===== src/rtl/grid_access_arbiter_if.sv =====
// Requester and grid-RAM bundle for grid_access_arbiter.
// slave = arbiter side, master = walkers plus RAM model.
interface grid_access_arbiter_if #(
  parameter int NREQ   = 4,
  parameter int ADDR_W = 32,
  parameter int DATA_W = 32
);
  logic [NREQ-1:0]        req;
  logic [2*NREQ-1:0]      op;
  logic [NREQ*ADDR_W-1:0] addr;
  logic [NREQ*DATA_W-1:0] wdata;
  logic [NREQ-1:0]        gnt;
  logic [NREQ-1:0]        rsp_valid;
  logic [DATA_W-1:0]      rsp_data;
  logic                   rsp_ok;
  logic                   mem_re;
  logic                   mem_we;
  logic [ADDR_W-1:0]      mem_addr;
  logic [DATA_W-1:0]      mem_din;
  logic [DATA_W-1:0]      mem_dout;

  modport slave (
    input  req, op, addr, wdata, mem_dout,
    output gnt, rsp_valid, rsp_data, rsp_ok,
    output mem_re, mem_we, mem_addr, mem_din
  );

  modport master (
    output req, op, addr, wdata, mem_dout,
    input  gnt, rsp_valid, rsp_data, rsp_ok,
    input  mem_re, mem_we, mem_addr, mem_din
  );
endinterface


===== src/rtl/grid_access_arbiter.sv =====
// Round-robin single-port grid RAM arbiter with read/write/atomic claim.
// Optional GRID_ARB_STATS_EN adds claim and claim-failure counters.
module grid_access_arbiter #(
  parameter int NREQ   = 4,
  parameter int ADDR_W = 32,
  parameter int DATA_W = 32,
  parameter int DEPTH  = 100,
  parameter logic [DATA_W-1:0] EMPTY = '1
) (
  input  logic clk,
  input  logic reset,
  grid_access_arbiter_if.slave bus
`ifdef GRID_ARB_STATS_EN
  ,
  output logic [31:0] stat_claims,
  output logic [31:0] stat_claim_fail
`endif
);

  localparam int SW = (NREQ > 1) ? $clog2(NREQ) : 1;
  localparam logic [1:0] OP_RD = 2'b00;
  localparam logic [1:0] OP_WR = 2'b01;
  localparam logic [1:0] OP_CL = 2'b10;
  localparam logic [1:0] OP_RS = 2'b11;

  typedef enum logic [2:0] {
    IDLE, ISSUE, WAIT_RD, CLAIM_WR, RESP
  } state_t;

  state_t            state;
  logic [SW-1:0]     last;
  logic [SW-1:0]     sel;
  logic [1:0]        op_q;
  logic              bad_q;
  logic [ADDR_W-1:0] addr_q;
  logic [DATA_W-1:0] wdata_q;

  logic                   found;
  logic [SW-1:0]          pick;
  logic [NREQ-1:0]        req_rot;
  logic [2*NREQ-1:0]      op_sh;
  logic [NREQ*ADDR_W-1:0] addr_sh;
  logic [NREQ*DATA_W-1:0] wdata_sh;
  logic [1:0]             op_sel;
  logic [ADDR_W-1:0]      addr_sel;
  logic [DATA_W-1:0]      wdata_sel;
  logic                   bad_sel;

  function automatic logic [NREQ-1:0] onehot(input logic [SW-1:0] s);
    onehot = {{(NREQ-1){1'b0}}, 1'b1} << s;
  endfunction

  // search last+1, last+2, ... so the previous winner goes to the back
  always_comb begin
    found   = 1'b0;
    pick    = last;
    req_rot = '0;
    for (int i = 1; i <= NREQ; i++) begin
      req_rot = bus.req >> ((int'(last) + i) % NREQ);
      if (!found && req_rot[0]) begin
        found = 1'b1;
        pick  = SW'((int'(last) + i) % NREQ);
      end
    end
    op_sh     = bus.op >> (2 * int'(pick));
    addr_sh   = bus.addr >> (ADDR_W * int'(pick));
    wdata_sh  = bus.wdata >> (DATA_W * int'(pick));
    op_sel    = op_sh[1:0];
    addr_sel  = addr_sh[ADDR_W-1:0];
    wdata_sel = wdata_sh[DATA_W-1:0];
    bad_sel   = (op_sel == OP_RS) ||
                (addr_sel >= ADDR_W'(DEPTH));
  end

  always_ff @(posedge clk or negedge reset) begin
    if (!reset) begin
      state         <= IDLE;
      last          <= SW'(NREQ - 1);
      sel           <= '0;
      op_q          <= '0;
      bad_q         <= 1'b0;
      addr_q        <= '0;
      wdata_q       <= '0;
      bus.gnt       <= '0;
      bus.rsp_valid <= '0;
      bus.rsp_data  <= '0;
      bus.rsp_ok    <= 1'b0;
      bus.mem_re    <= 1'b0;
      bus.mem_we    <= 1'b0;
      bus.mem_addr  <= '0;
      bus.mem_din   <= '0;
    end else begin
      unique case (state)
        IDLE: begin
          if (found) begin
            last    <= pick;
            sel     <= pick;
            op_q    <= op_sel;
            bad_q   <= bad_sel;
            addr_q  <= addr_sel;
            wdata_q <= wdata_sel;
            bus.gnt <= onehot(pick);
            state   <= ISSUE;
            if (!bad_sel) begin
              bus.mem_addr <= addr_sel;
              if (op_sel == OP_WR) begin
                bus.mem_we  <= 1'b1;
                bus.mem_din <= wdata_sel;
              end else begin
                bus.mem_re  <= 1'b1;
              end
            end
          end
        end
        ISSUE: begin
          bus.gnt      <= '0;
          bus.mem_re   <= 1'b0;
          bus.mem_we   <= 1'b0;
          bus.mem_addr <= '0;
          bus.mem_din  <= '0;
          if (bad_q) begin
            bus.rsp_valid <= onehot(sel);
            bus.rsp_data  <= EMPTY;
            bus.rsp_ok    <= 1'b0;
            state         <= RESP;
          end else if (op_q == OP_WR) begin
            bus.rsp_valid <= onehot(sel);
            bus.rsp_data  <= '0;
            bus.rsp_ok    <= 1'b1;
            state         <= RESP;
          end else begin
            state <= WAIT_RD;
          end
        end
        WAIT_RD: begin
          // claim write follows the read directly, RAM stays locked
          if (op_q == OP_CL && bus.mem_dout == EMPTY) begin
            bus.mem_we   <= 1'b1;
            bus.mem_addr <= addr_q;
            bus.mem_din  <= wdata_q;
            state        <= CLAIM_WR;
          end else begin
            bus.rsp_valid <= onehot(sel);
            bus.rsp_data  <= bus.mem_dout;
            bus.rsp_ok    <= (op_q == OP_RD);
            state         <= RESP;
          end
        end
        CLAIM_WR: begin
          bus.mem_we    <= 1'b0;
          bus.mem_addr  <= '0;
          bus.mem_din   <= '0;
          bus.rsp_valid <= onehot(sel);
          bus.rsp_data  <= EMPTY;
          bus.rsp_ok    <= 1'b1;
          state         <= RESP;
        end
        RESP: begin
          bus.rsp_valid <= '0;
          state         <= IDLE;
        end
        default: state <= IDLE;
      endcase
    end
  end

`ifdef GRID_ARB_STATS_EN
  always_ff @(posedge clk or negedge reset) begin
    if (!reset) begin
      stat_claims     <= '0;
      stat_claim_fail <= '0;
    end else if (state == RESP && op_q == OP_CL) begin
      stat_claims <= stat_claims + 32'd1;
      if (!bus.rsp_ok)
        stat_claim_fail <= stat_claim_fail + 32'd1;
    end
  end
`endif

endmodule


===== src/flat_wrapper.sv =====
// flat-port wrapper written by rule: the top's interface ports become plain ports
module grid_access_arbiter_flat 
#(
  parameter int NREQ   = 4,
  parameter int ADDR_W = 32,
  parameter int DATA_W = 32,
  parameter int DEPTH  = 100,
  parameter logic [DATA_W-1:0] EMPTY = '1
)
  (clk, reset, bus_req, bus_op, bus_addr, bus_wdata, bus_mem_dout, bus_gnt, bus_rsp_valid, bus_rsp_data, bus_rsp_ok, bus_mem_re, bus_mem_we, bus_mem_addr, bus_mem_din);
  grid_access_arbiter_if #(.NREQ(NREQ), .ADDR_W(ADDR_W), .DATA_W(DATA_W)) bus_i ();
  input  logic clk;
  input  logic reset;
  input wire logic [$bits(bus_i.req)-1:0] bus_req;
  input wire logic [$bits(bus_i.op)-1:0] bus_op;
  input wire logic [$bits(bus_i.addr)-1:0] bus_addr;
  input wire logic [$bits(bus_i.wdata)-1:0] bus_wdata;
  input wire logic [$bits(bus_i.mem_dout)-1:0] bus_mem_dout;
  output wire logic [$bits(bus_i.gnt)-1:0] bus_gnt;
  output wire logic [$bits(bus_i.rsp_valid)-1:0] bus_rsp_valid;
  output wire logic [$bits(bus_i.rsp_data)-1:0] bus_rsp_data;
  output wire logic [$bits(bus_i.rsp_ok)-1:0] bus_rsp_ok;
  output wire logic [$bits(bus_i.mem_re)-1:0] bus_mem_re;
  output wire logic [$bits(bus_i.mem_we)-1:0] bus_mem_we;
  output wire logic [$bits(bus_i.mem_addr)-1:0] bus_mem_addr;
  output wire logic [$bits(bus_i.mem_din)-1:0] bus_mem_din;
  assign bus_i.req = bus_req;
  assign bus_i.op = bus_op;
  assign bus_i.addr = bus_addr;
  assign bus_i.wdata = bus_wdata;
  assign bus_i.mem_dout = bus_mem_dout;
  assign bus_gnt = bus_i.gnt;
  assign bus_rsp_valid = bus_i.rsp_valid;
  assign bus_rsp_data = bus_i.rsp_data;
  assign bus_rsp_ok = bus_i.rsp_ok;
  assign bus_mem_re = bus_i.mem_re;
  assign bus_mem_we = bus_i.mem_we;
  assign bus_mem_addr = bus_i.mem_addr;
  assign bus_mem_din = bus_i.mem_din;
  grid_access_arbiter #(.NREQ(NREQ), .ADDR_W(ADDR_W), .DATA_W(DATA_W), .DEPTH(DEPTH), .EMPTY(EMPTY)) u_core (.clk(clk), .reset(reset), .bus(bus_i));
endmodule

===== config.mk =====
export PLATFORM = asap7
export DESIGN_NAME = grid_access_arbiter_flat
export DESIGN_NICKNAME = d
export VERILOG_FILES = /design/src/rtl/grid_access_arbiter_if.sv /design/src/rtl/grid_access_arbiter.sv /design/src/flat_wrapper.sv
export SDC_FILE = /design/constraint.sdc
export NUM_CORES = 1
export LEC_CHECK = 0
export ABC_CLOCK_PERIOD_IN_PS = 660
export BUFFER_PORTS_ARGS = -buffer_cell BUFx2_ASAP7_75t_R
export CAP_MARGIN = 30
export CORE_MARGIN = 1
export CORE_UTILIZATION = 45
export CORNER = TC
export DETAILED_ROUTE_END_ITERATION = 7
export GPL_TIMING_DRIVEN = 1
export PLACE_DENSITY = 0.72
export SYNTH_ARGS = -nofsm -noshare
export SYNTH_HDL_FRONTEND = slang
export SYNTH_SLANG_ARGS = --single-unit

===== constraint.sdc =====
# times in ps, capacitances in fF
create_clock -name clk -period 660 [get_ports clk]
set_input_delay 99 -clock clk [delete_from_list [all_inputs] [get_ports clk]]
set_output_delay 99 -clock clk [all_outputs]
set_load 5 [all_outputs]

==> impl_metrics.csv, run 1 <==
group,metric,value,unit
yosys,synthCells,1346,
clocking,cts_tree,"done",
route,drt_iter0_markers,494,
clocking,cts_num_sinks,181,
pwr,p_leak,153,nW
yosys,synth_cell_types,33,
clocking,clockBufferDepth,2,
pwr,clock_power_share,10.7,%
timing,fin_ws,62.6,ps
yosys,avgSynthCellArea,0.132,µm²
worst_setup_path,critPathArrivalTime,663,ps
die,start_util,45.4,%
final_layout,antenna_cells,0,
route,drc_errors,0,
yosys,synth_warnings,1,
die,die_w,21.9,µm
yosys,synthFlopType,"DFFASRHQNx1",
worst_setup_path,worstPathMaxFanout,32,
timing,setup_tns,0,ps
global_route,track_usage,12.4,%
yosys,async_flop_share,100,%
final_layout,final_area,219,µm²
placement,port_buffers,408,
die,core_area,391,µm²
route,postRouteAntennaNets,0,
timing,fmax,1.67,GHz
yosys,synth_top_area_share,38.7,%
route,drtPass1Iterations,4,
timing,tightestPinTransition,266,ps
pwr,p_seq_share,24.7,%
route,num_vias,15300,
global_route,overflow,0,
yosys,seq_area_frac_synth,38.7,%
yosys,synthTopCellsByCount,"DFFASRHQNx1, INVx1, AO21x1",
placement,placed_area,213,µm²
clocking,ctsHoldBuffers,0,
clocking,root_buffer,"BUFx4",
hold_path,hp-class,"in2async",
timing,setup_viol,0,
timing,hold_viol,0,
yosys,syn_area,178,µm²
final_layout,drive_above_1_share,42.8,%
die,io_pins,409,
timing,hold_slack,25.8,ps
timing,rsz0062_at_grt,"no",
global_route,grt_first_pass_wirelength,7600,µm
clocking,postCtsSetupBuffers,0,
final_layout,final_cells,2017,
yosys,synth_most_common_cell,"DFFASRHQNx1",
clocking,post_cts_resized,0,
outcome,status,"finished, final reports clean",
final_layout,area_growth_syn_to_layout,23.1,%
timing,worst_clock_skew,7.30,ps
timing,slew_headroom,17.0,%
clocking,path_clk_slew,20,ps
pwr,power_density,11700,nW/µm²
global_route,grt_pass1_vias,14300,
yosys,synth_area_leader_cell,"DFFASRHQNx1",
route,wl_per_cell,2.49,µm
timing,min_period,597,ps
timing,min_period_over_period,90.5,%
die,die-area,478,µm²
placement,hpwlAfterDp,3750,µm
global_route,grt_start_max_net_pins,96,
placement,placed_cells,1985,
worst_setup_path,worstSetupStartpointType,"flip-flop",
worst_setup_path,r2r_start,"u_core.last[0]",
die,fp-row-count,73,
yosys,synth_area_leaders,"DFFASRHQNx1, AO21x1, AND3x1",
final_layout,nets,2160,
worst_setup_path,cp-end-kind,"flip-flop",
job,cap_violations,0,
clocking,cts_buffers,17,
pwr,p_sw_share,43.9,%
route,routed_wl,5030,µm
placement,gp_congestion,0.589,
worst_setup_path,crit_required,726,ps
worst_setup_path,critPathLaunch,"u_core.last[0]",
pwr,p_switching,1.12,mW
worst_setup_path,reg2reg_depth,11,
worst_setup_path,critical_path_class,"reg2reg",
yosys,ys_seq_elements,181,
placement,place_ws,49.3,ps
pwr,combPwrFrac,64.6,%
pwr,intPower,1.43,mW
route,via_per_inst,7.60,
die,die_h,21.9,µm
timing,drv_slew,0,
pwr,peakVddDrop,3.13,mV
clocking,clk_latency,88,ps
clocking,cts_max_level,4,
[worst max-delay path: stages, from the launching register on]
cell and delay [ps]:
DFFASRHQNx1 85, OR3x1 68, OAI21x1 33, BUFx3 49, AND3x1 29, OR4x1 51, OR4x1 39, OR5x1 47
OR4x1 48, NOR3x1 18, BUFx3 50, OA22x2 39
[logic make-up after synthesis]
logic type,count (synthesis),share of synthesized area (%)
compound gates,472,32.2
flops,181,38.7
other cells,1,0.0246
simple gates,388,19.5
buf+inv,304,9.64
[flip-flops by register name (all words and copies together), names as in the netlist]
signal and flops:
u_core.addr_q 32, u_core.bus.mem_addr 32, u_core.bus.mem_din 32, u_core.bus.rsp_data 32, u_core.wdata_q 32, u_core.bus.gnt 4, u_core.bus.rsp_valid 4, u_core.state 3
u_core.last 2, u_core.op_q 2, u_core.sel 2, u_core.bad_q 1, u_core.bus.mem_re 1, u_core.bus.mem_we 1, u_core.bus.rsp_ok 1
[through the flow]
step	power, mW	utilization, %
6_report	2.55	56.0
5_1_grt	2.64	56.0
4_1_cts	2.55	56.0
3_5_place_dp	2.28	54.6
3_3_place_gp	2.26	54.6
2_1_floorplan	2.02	-
[cell usage in the layout (no fill, tap or decap), drive strengths merged, types with 5 or more instances in the layout]
cell / n
OR4: 13
AND4: 11
AO221: 13
BUF: 465
AO211: 40
OR2: 38
AND3: 145
OAI22: 5
NOR2: 6
AO222: 5
TIEHI: 181
DFFASRHQN: 181
AO32: 36
AO22: 8
OA21: 24
AND5: 5
INV: 184
AOI21: 38
NAND2: 45
AOI22: 18
OA211: 65
AO21: 174
AND2: 118
OA22: 39
[cell type report]
type                       count  area [µm²]
clock buffer                  28        4.97
sequential                   181        68.6
fill                        2216         172
multi-input combinational    860        91.8
tie                          181        7.92
inverter                     180        7.89
timing repair buffer         437        32.8
tap                          146        4.26
clock inverter                 4       0.379
[per-layer routing]
layer  routed length, µm  track usage [%]  up-vias
M7                     0                0        -
M6                     0                0        0
M5                   320             5.17        0
M4                   554             4.35      294
M3                  2400             24.3     1149
M2                  1750             27.2     8314
M1                     -                -     5572
[path summary, 6_finish.rpt]
check                                                to  slack, ps
worst max-delay path              u_core.bus.mem_din[5]         63
worst min-delay path            u_core.bus.rsp_data[23]         26
worst max register to register    u_core.bus.mem_din[5]         63
worst min register to register        u_core.bus.mem_re         59
max in group asynchronous               u_core.state[2]        412
min in group clk                 u_core.bus.rsp_data[0]         56
[power by group through the flow]
| stage | Combinational [mW] | Clock [mW] | Sequential [mW] |
|---|---|---|---|
| CTS | 1.64 | 0.277 | 0.631 |
| floorplan | 1.40 | 0 | 0.618 |
| global route | 1.72 | 0.286 | 0.639 |
| finish | 1.65 | 0.274 | 0.631 |
| global placement | 1.62 | 0 | 0.637 |
| detailed placement | 1.64 | 0 | 0.637 |
(Power assumes the default switching activity.)
==> inputs of run 2 (changes only) <==
--- a/config.mk
+++ b/config.mk
@@ -5,15 +5,15 @@
 export SDC_FILE = /design/constraint.sdc
 export NUM_CORES = 1
 export LEC_CHECK = 0
+export ABC_AREA = 1
 export ABC_CLOCK_PERIOD_IN_PS = 660
-export BUFFER_PORTS_ARGS = -buffer_cell BUFx2_ASAP7_75t_R
 export CAP_MARGIN = 30
 export CORE_MARGIN = 1
 export CORE_UTILIZATION = 45
 export CORNER = TC
 export DETAILED_ROUTE_END_ITERATION = 7
-export GPL_TIMING_DRIVEN = 1
-export PLACE_DENSITY = 0.72
+export DONT_BUFFER_PORTS = 1
+export GPL_TIMING_DRIVEN = 0
 export SYNTH_ARGS = -nofsm -noshare
 export SYNTH_HDL_FRONTEND = slang
 export SYNTH_SLANG_ARGS = --single-unit
==> impl_metrics.csv, run 2 <==
group,metric,value,unit
die,core_area,413,µm²
worst_setup_path,crit_required,726,ps
final_layout,area_growth_syn_to_layout,9.44,%
final_layout,post-route-util,50.0,%
worst_setup_path,crit_buf_inv,7,
yosys,synth_top_area_share,36.3,%
route,drt_iter0_markers,249,
timing,drv_slew,0,
global_route,track_usage,12.0,%
timing,hold_viol,0,
route,drc_errors,0,
timing,slew_headroom,20.4,%
yosys,seq_area_frac_synth,36.3,%
worst_setup_path,path_common_cell,"NAND2x1",
clocking,path_clk_slew,18,ps
worst_setup_path,cp-end-kind,"flip-flop",
global_route,grt_start_max_net_pins,94,
die,die_h,22.5,µm
final_layout,final_common_cell,"INVx1",
placement,gp_congestion,0.572,
route,num_vias,13900,
clocking,clk_latency,89,ps
job,cap_violations,0,
worst_setup_path,slowest_delay,74,ps
final_layout,final_cell_mix,"INVx1, DFFASRHQNx1, TIEHIx1",
timing,setup_tns,0,ps
final_layout,antenna_cells,0,
yosys,synthFlopType,"DFFASRHQNx1",
worst_setup_path,cp_slowest_cell,"DFFASRHQNx1",
yosys,ys_seq_elements,181,
clocking,root_buffer,"BUFx4",
clocking,cts_buffers,17,
yosys,synth_area_leader_cell,"DFFASRHQNx1",
die,die-area,506,µm²
yosys,avgSynthCellArea,0.130,µm²
worst_setup_path,path_cells,"BUFx6f, NAND2x1, AOI21x1, NOR2x1, NAND2x1, AOI21x1, BUFx4f, NOR2x2, BUFx3, NAND2x1, AOI21x1, NOR2x1, NOR2x1, INVx1, NOR2x1, NOR3x1, NAND2x1, AOI21x1, BUFx6f, BUFx6f, BUFx6f, NAND2x1, OAI21x1",
worst_setup_path,path_delay_family,"simple AND/OR/NAND/NOR gates",
die,die_w,22.5,µm
global_route,grt_pass1_vias,12900,
die,fp-row-count,75,
yosys,syn_area,189,µm²
timing,hold_slack,8.67,ps
yosys,synthTopCellsByCount,"INVx1, DFFASRHQNx1, NOR2x1",
timing,min_period_over_period,96.3,%
worst_setup_path,critical_path_class,"reg2reg",
timing,fin_ws,24.3,ps
timing,rsz0062_at_grt,"no",
timing,min_period,636,ps
yosys,async_flop_share,100,%
placement,port_buffers,0,
final_layout,drive_above_1_share,13.0,%
clocking,cts_num_sinks,181,
worst_setup_path,r2r_start,"u_core.last[0]",
global_route,overflow,0,
final_layout,nets,1967,
clocking,cts_max_level,4,
timing,worst_clock_skew,6.98,ps
placement,place_ws,16.8,ps
yosys,synth_cell_types,32,
worst_setup_path,worstPathMaxFanout,10,
worst_setup_path,worstSetupStartpointType,"flip-flop",
yosys,synthCells,1458,
worst_setup_path,critPathArrivalTime,701,ps
route,via_per_inst,7.61,
die,io_pins,409,
yosys,synth_warnings,1,
worst_setup_path,critPathLaunch,"u_core.last[0]",
yosys,synth_most_common_cell,"INVx1",
timing,tightestPinTransition,255,ps
route,wl_per_cell,2.78,µm
outcome,status,"finished, final reports clean",
clocking,clockBufferDepth,2,
placement,hpwlAfterDp,4040,µm
global_route,grt_first_pass_wirelength,7550,µm
yosys,synth_area_leaders,"DFFASRHQNx1, NOR2x1, NAND2x1",
hold_path,hp-class,"in2async",
route,routed_wl,5090,µm
route,drtPass1Iterations,4,
clocking,cts_tree,"done",
route,postRouteAntennaNets,0,
die,start_util,45.7,%
timing,fmax,1.57,GHz
timing,setup_viol,0,
## run 2: final cells by class
type	instances	area (µm²)
clock buffer	25	4.16
multi-input combinational	956	102
sequential	181	68.6
clock inverter	7	0.583
buffer	104	8.30
inverter	216	9.48
timing repair buffer	8	0.846
tie	181	7.92
tap	150	4.37
fill	2330	207
## run 2: per-layer routing
| layer | wire [µm] | GRT usage, % | vias up |
|---|---|---|---|
| M5 | 226 | 3.05 | 2 |
| M7 | 1 | 0 | - |
| M3 | 2410 | 24.1 | 1002 |
| M4 | 595 | 4.89 | 224 |
| M6 | 0 | 0 | 2 |
| M2 | 1860 | 26.9 | 7607 |
| M1 | - | - | 5067 |
## run 2: path summary, 6_finish.rpt
path	endpoint	slack, ps	cells past startpoint
setup / recovery	u_core.bus.mem_addr[30]	24	23
hold / removal	u_core.addr_q[28]	9	1
setup reg to reg	u_core.bus.mem_addr[30]	24	23
hold reg to reg	u_core.bus.mem_addr[12]	56	1
max in group asynchronous	u_core.last[0]	561	1
min in group clk	u_core.wdata_q[13]	24	2
## run 2: worst register-to-register path: cells and delay by family (launching register included)
kind	cells	stage delay, ps
AO/OA/AOI/OAI	5	81
buffers and inverters	7	203
flip-flops	1	74
AND/OR/NAND/NOR	11	256
## run 2: kinds of logic (layout without fill, tap and decap cells)
logic type,count (synthesis),count (layout),share of synthesized area (%)
simple gates,479,479,23.9
xor+xnor,2,2,0.178
flops,181,181,36.3
compound gates,475,475,30.2
buf+inv,320,360,9.41
other cells,1,181,0.0232
## run 2: what timing repair did
action | CTS | global route
endpoints found under the hold margin | 71 | 0
setup buffers | 0 | 3
setup endpoints to repair | 0 | 32
hold buffers | 5 | 0
## run 2: stage by stage
| step | std cells | cell area (µm²) |
|---|---|---|
| floorplan | 1638 | 197 |
| global placement | 1788 | 201 |
| detailed placement | 1788 | 201 |
| CTS | 1825 | 206 |
| global route | 1828 | 207 |
| finish | 1828 | 207 |
Power of run 2 is not shown: default switching activity piles up to over one toggle a cycle in this logic, so the estimate is an artifact.
==> inputs of run 3 (changes only) <==
--- a/config.mk
+++ b/config.mk
@@ -8,12 +8,13 @@
 export ABC_AREA = 1
 export ABC_CLOCK_PERIOD_IN_PS = 660
 export CAP_MARGIN = 30
-export CORE_MARGIN = 1
+export CORE_MARGIN = 1.2
 export CORE_UTILIZATION = 45
 export CORNER = TC
 export DETAILED_ROUTE_END_ITERATION = 7
 export DONT_BUFFER_PORTS = 1
 export GPL_TIMING_DRIVEN = 0
+export REMOVE_ABC_BUFFERS = 1
 export SYNTH_ARGS = -nofsm -noshare
 export SYNTH_HDL_FRONTEND = slang
 export SYNTH_SLANG_ARGS = --single-unit
==> impl_metrics.csv, run 3 (synthesized netlist as in run 2, its figures left out) <==
group,metric,value,unit
worst_setup_path,reg2reg_depth,24,
placement,placed_cells,1728,
timing,tightestPinTransition,246,ps
clocking,cts_max_level,4,
worst_setup_path,worstSetupStartpointType,"flip-flop",
die,start_util,45.7,%
worst_setup_path,timing.rr.end,"u_core.bus.mem_addr[25]",
clocking,path_clk_slew,17,ps
route,wl_per_cell,2.77,µm
final_layout,final_cell_mix,"INVx1, DFFASRHQNx1, TIEHIx1",
final_layout,area_growth_syn_to_layout,14.4,%
timing,drv_slew,0,
timing,worst_clock_skew,6.22,ps
placement,gp_congestion,0.548,
route,drtPass1Iterations,3,
route,via_per_inst,7.71,
final_layout,antenna_cells,0,
route,num_vias,14200,
global_route,grt_pass1_vias,12800,
route,postRouteAntennaNets,0,
die,die_h,22.9,µm
global_route,overflow,0,
hold_path,hp-class,"in2reg",
global_route,grt_first_pass_wirelength,7540,µm
die,fp-row-count,75,
clocking,root_buffer,"BUFx4",
timing,slew_headroom,23.2,%
clocking,cts_tree,"done",
timing,min_period_over_period,96.6,%
job,cap_violations,0,
worst_setup_path,crit_end,"u_core.bus.mem_addr[25]",
worst_setup_path,r2r_start,"u_core.last[0]",
final_layout,final_common_cell,"INVx1",
worst_setup_path,cp-end-kind,"flip-flop",
clocking,clk_latency,89,ps
worst_setup_path,critPathLaunch,"u_core.last[0]",
placement,hpwlAfterDp,3530,µm
final_layout,fillers,2177,
route,drt_iter0_markers,319,
timing,min_period,638,ps
worst_setup_path,worstPathMaxFanout,15,
die,die-area,524,µm²
placement,port_buffers,0,
final_layout,drive_above_1_share,14.6,%
global_route,track_usage,11.4,%
hold_path,min_from,"bus_wdata[7]",
die,core_area,413,µm²
die,io_pins,409,
route,drc_errors,0,
timing,fmax,1.57,GHz
clocking,clockBufferDepth,2,
route,routed_wl,5090,µm
final_layout,seqCellArea,68.6,µm²
clocking,cts_num_sinks,181,
clocking,cts_buffers,17,
timing,hold_viol,0,
final_layout,final_cells,1838,
final_layout,nets,1979,
timing,setup_viol,0,
worst_setup_path,critical_path_class,"reg2reg",
global_route,grt_start_max_net_pins,110,
final_layout,multi_input_area,105,µm²
worst_setup_path,crit_required,727,ps
worst_setup_path,critPathArrivalTime,705,ps
worst_setup_path,r2r_setup_slack,22,ps
outcome,status,"finished, final reports clean",
die,die_w,22.9,µm
run 3: worst min-delay path by stage:
stage          slack (ps)  depth (start not counted)                 endpoint
2_1_floorplan          55                          1  u_core.bus.mem_addr[11]
3_3_place_gp           57                          1   u_core.bus.mem_addr[0]
3_5_place_dp           57                          1   u_core.bus.mem_addr[7]
4_1_cts                16                          2        u_core.wdata_q[7]
5_1_grt                13                          2        u_core.wdata_q[7]
6_report               21                          2        u_core.wdata_q[7]
run 3: critical path: stages (launching register included):
cell and delay [ps]:
DFFASRHQNx1 73, BUFx6f 30, AND2x2 27, NOR2x2 20, NOR2x2 17, NOR2x2 17, AOI21x1 16, BUFx10 29
NOR2x2 21, BUFx16f 26, BUFx16f 25, NAND2x1 10, AO21x1 22, NAND2x1 19, NOR2x1 19, AND2x2 24
NAND2x1 15, NOR2x1 13, NAND2x1 21, AOI21x1 20, BUFx10 32, BUFx12f 19, BUFx12f 23, BUFx10 29
OAI21x1 16
run 3: final cells by class:
| class | count | share of cell area [%] |
|---|---|---|
| Sequential cell | 181 | 31.8 |
| Inverter | 216 | 4.44 |
| Multi-Input combinational cell | 964 | 48.4 |
| Clock buffer | 23 | 1.93 |
| Tap cell | 150 | 2.02 |
| Clock inverter | 7 | 0.263 |
| Timing Repair Buffer | 116 | 7.51 |
| Tie cell | 181 | 3.66 |
run 3: through the flow:
stage / worst slack [ps] / utilization (%) / hold WS [ps] / area [µm²] / TNS, ps
6_report: 22.1 / 52.3 / 21.2 / 216 / 0
5_1_grt: -0.680 / 52.3 / 12.7 / 216 / -0.680
4_1_cts: 0.936 / 51.6 / 16.0 / 213 / 0
3_5_place_dp: -291 / 48.8 / 56.6 / 202 / -20402
3_3_place_gp: -1107 / 46.7 / 56.7 / 193 / -141063
2_1_floorplan: -701 / - / 54.9 / 188 / -87498
run 3: timing repair:
item,in CTS,in global routing
pin swaps,26,7
hold endpoints to repair,109,0
setup endpoints to repair,137,40
setup buffers,48,25
gates cloned,10,0
hold buffers,3,0
run 3: layer usage:
layer / wire length (µm) / GRT usage, % / vias to the layer above
M7: 0 / 0 / -
M6: 0 / 0 / 0
M5: 277 / 4.06 / 0
M4: 610 / 4.98 / 235
M3: 2450 / 22.9 / 986
M2: 1760 / 24.2 / 7862
M1: - / - / 5097
Power of run 3 is left out for the same reason.
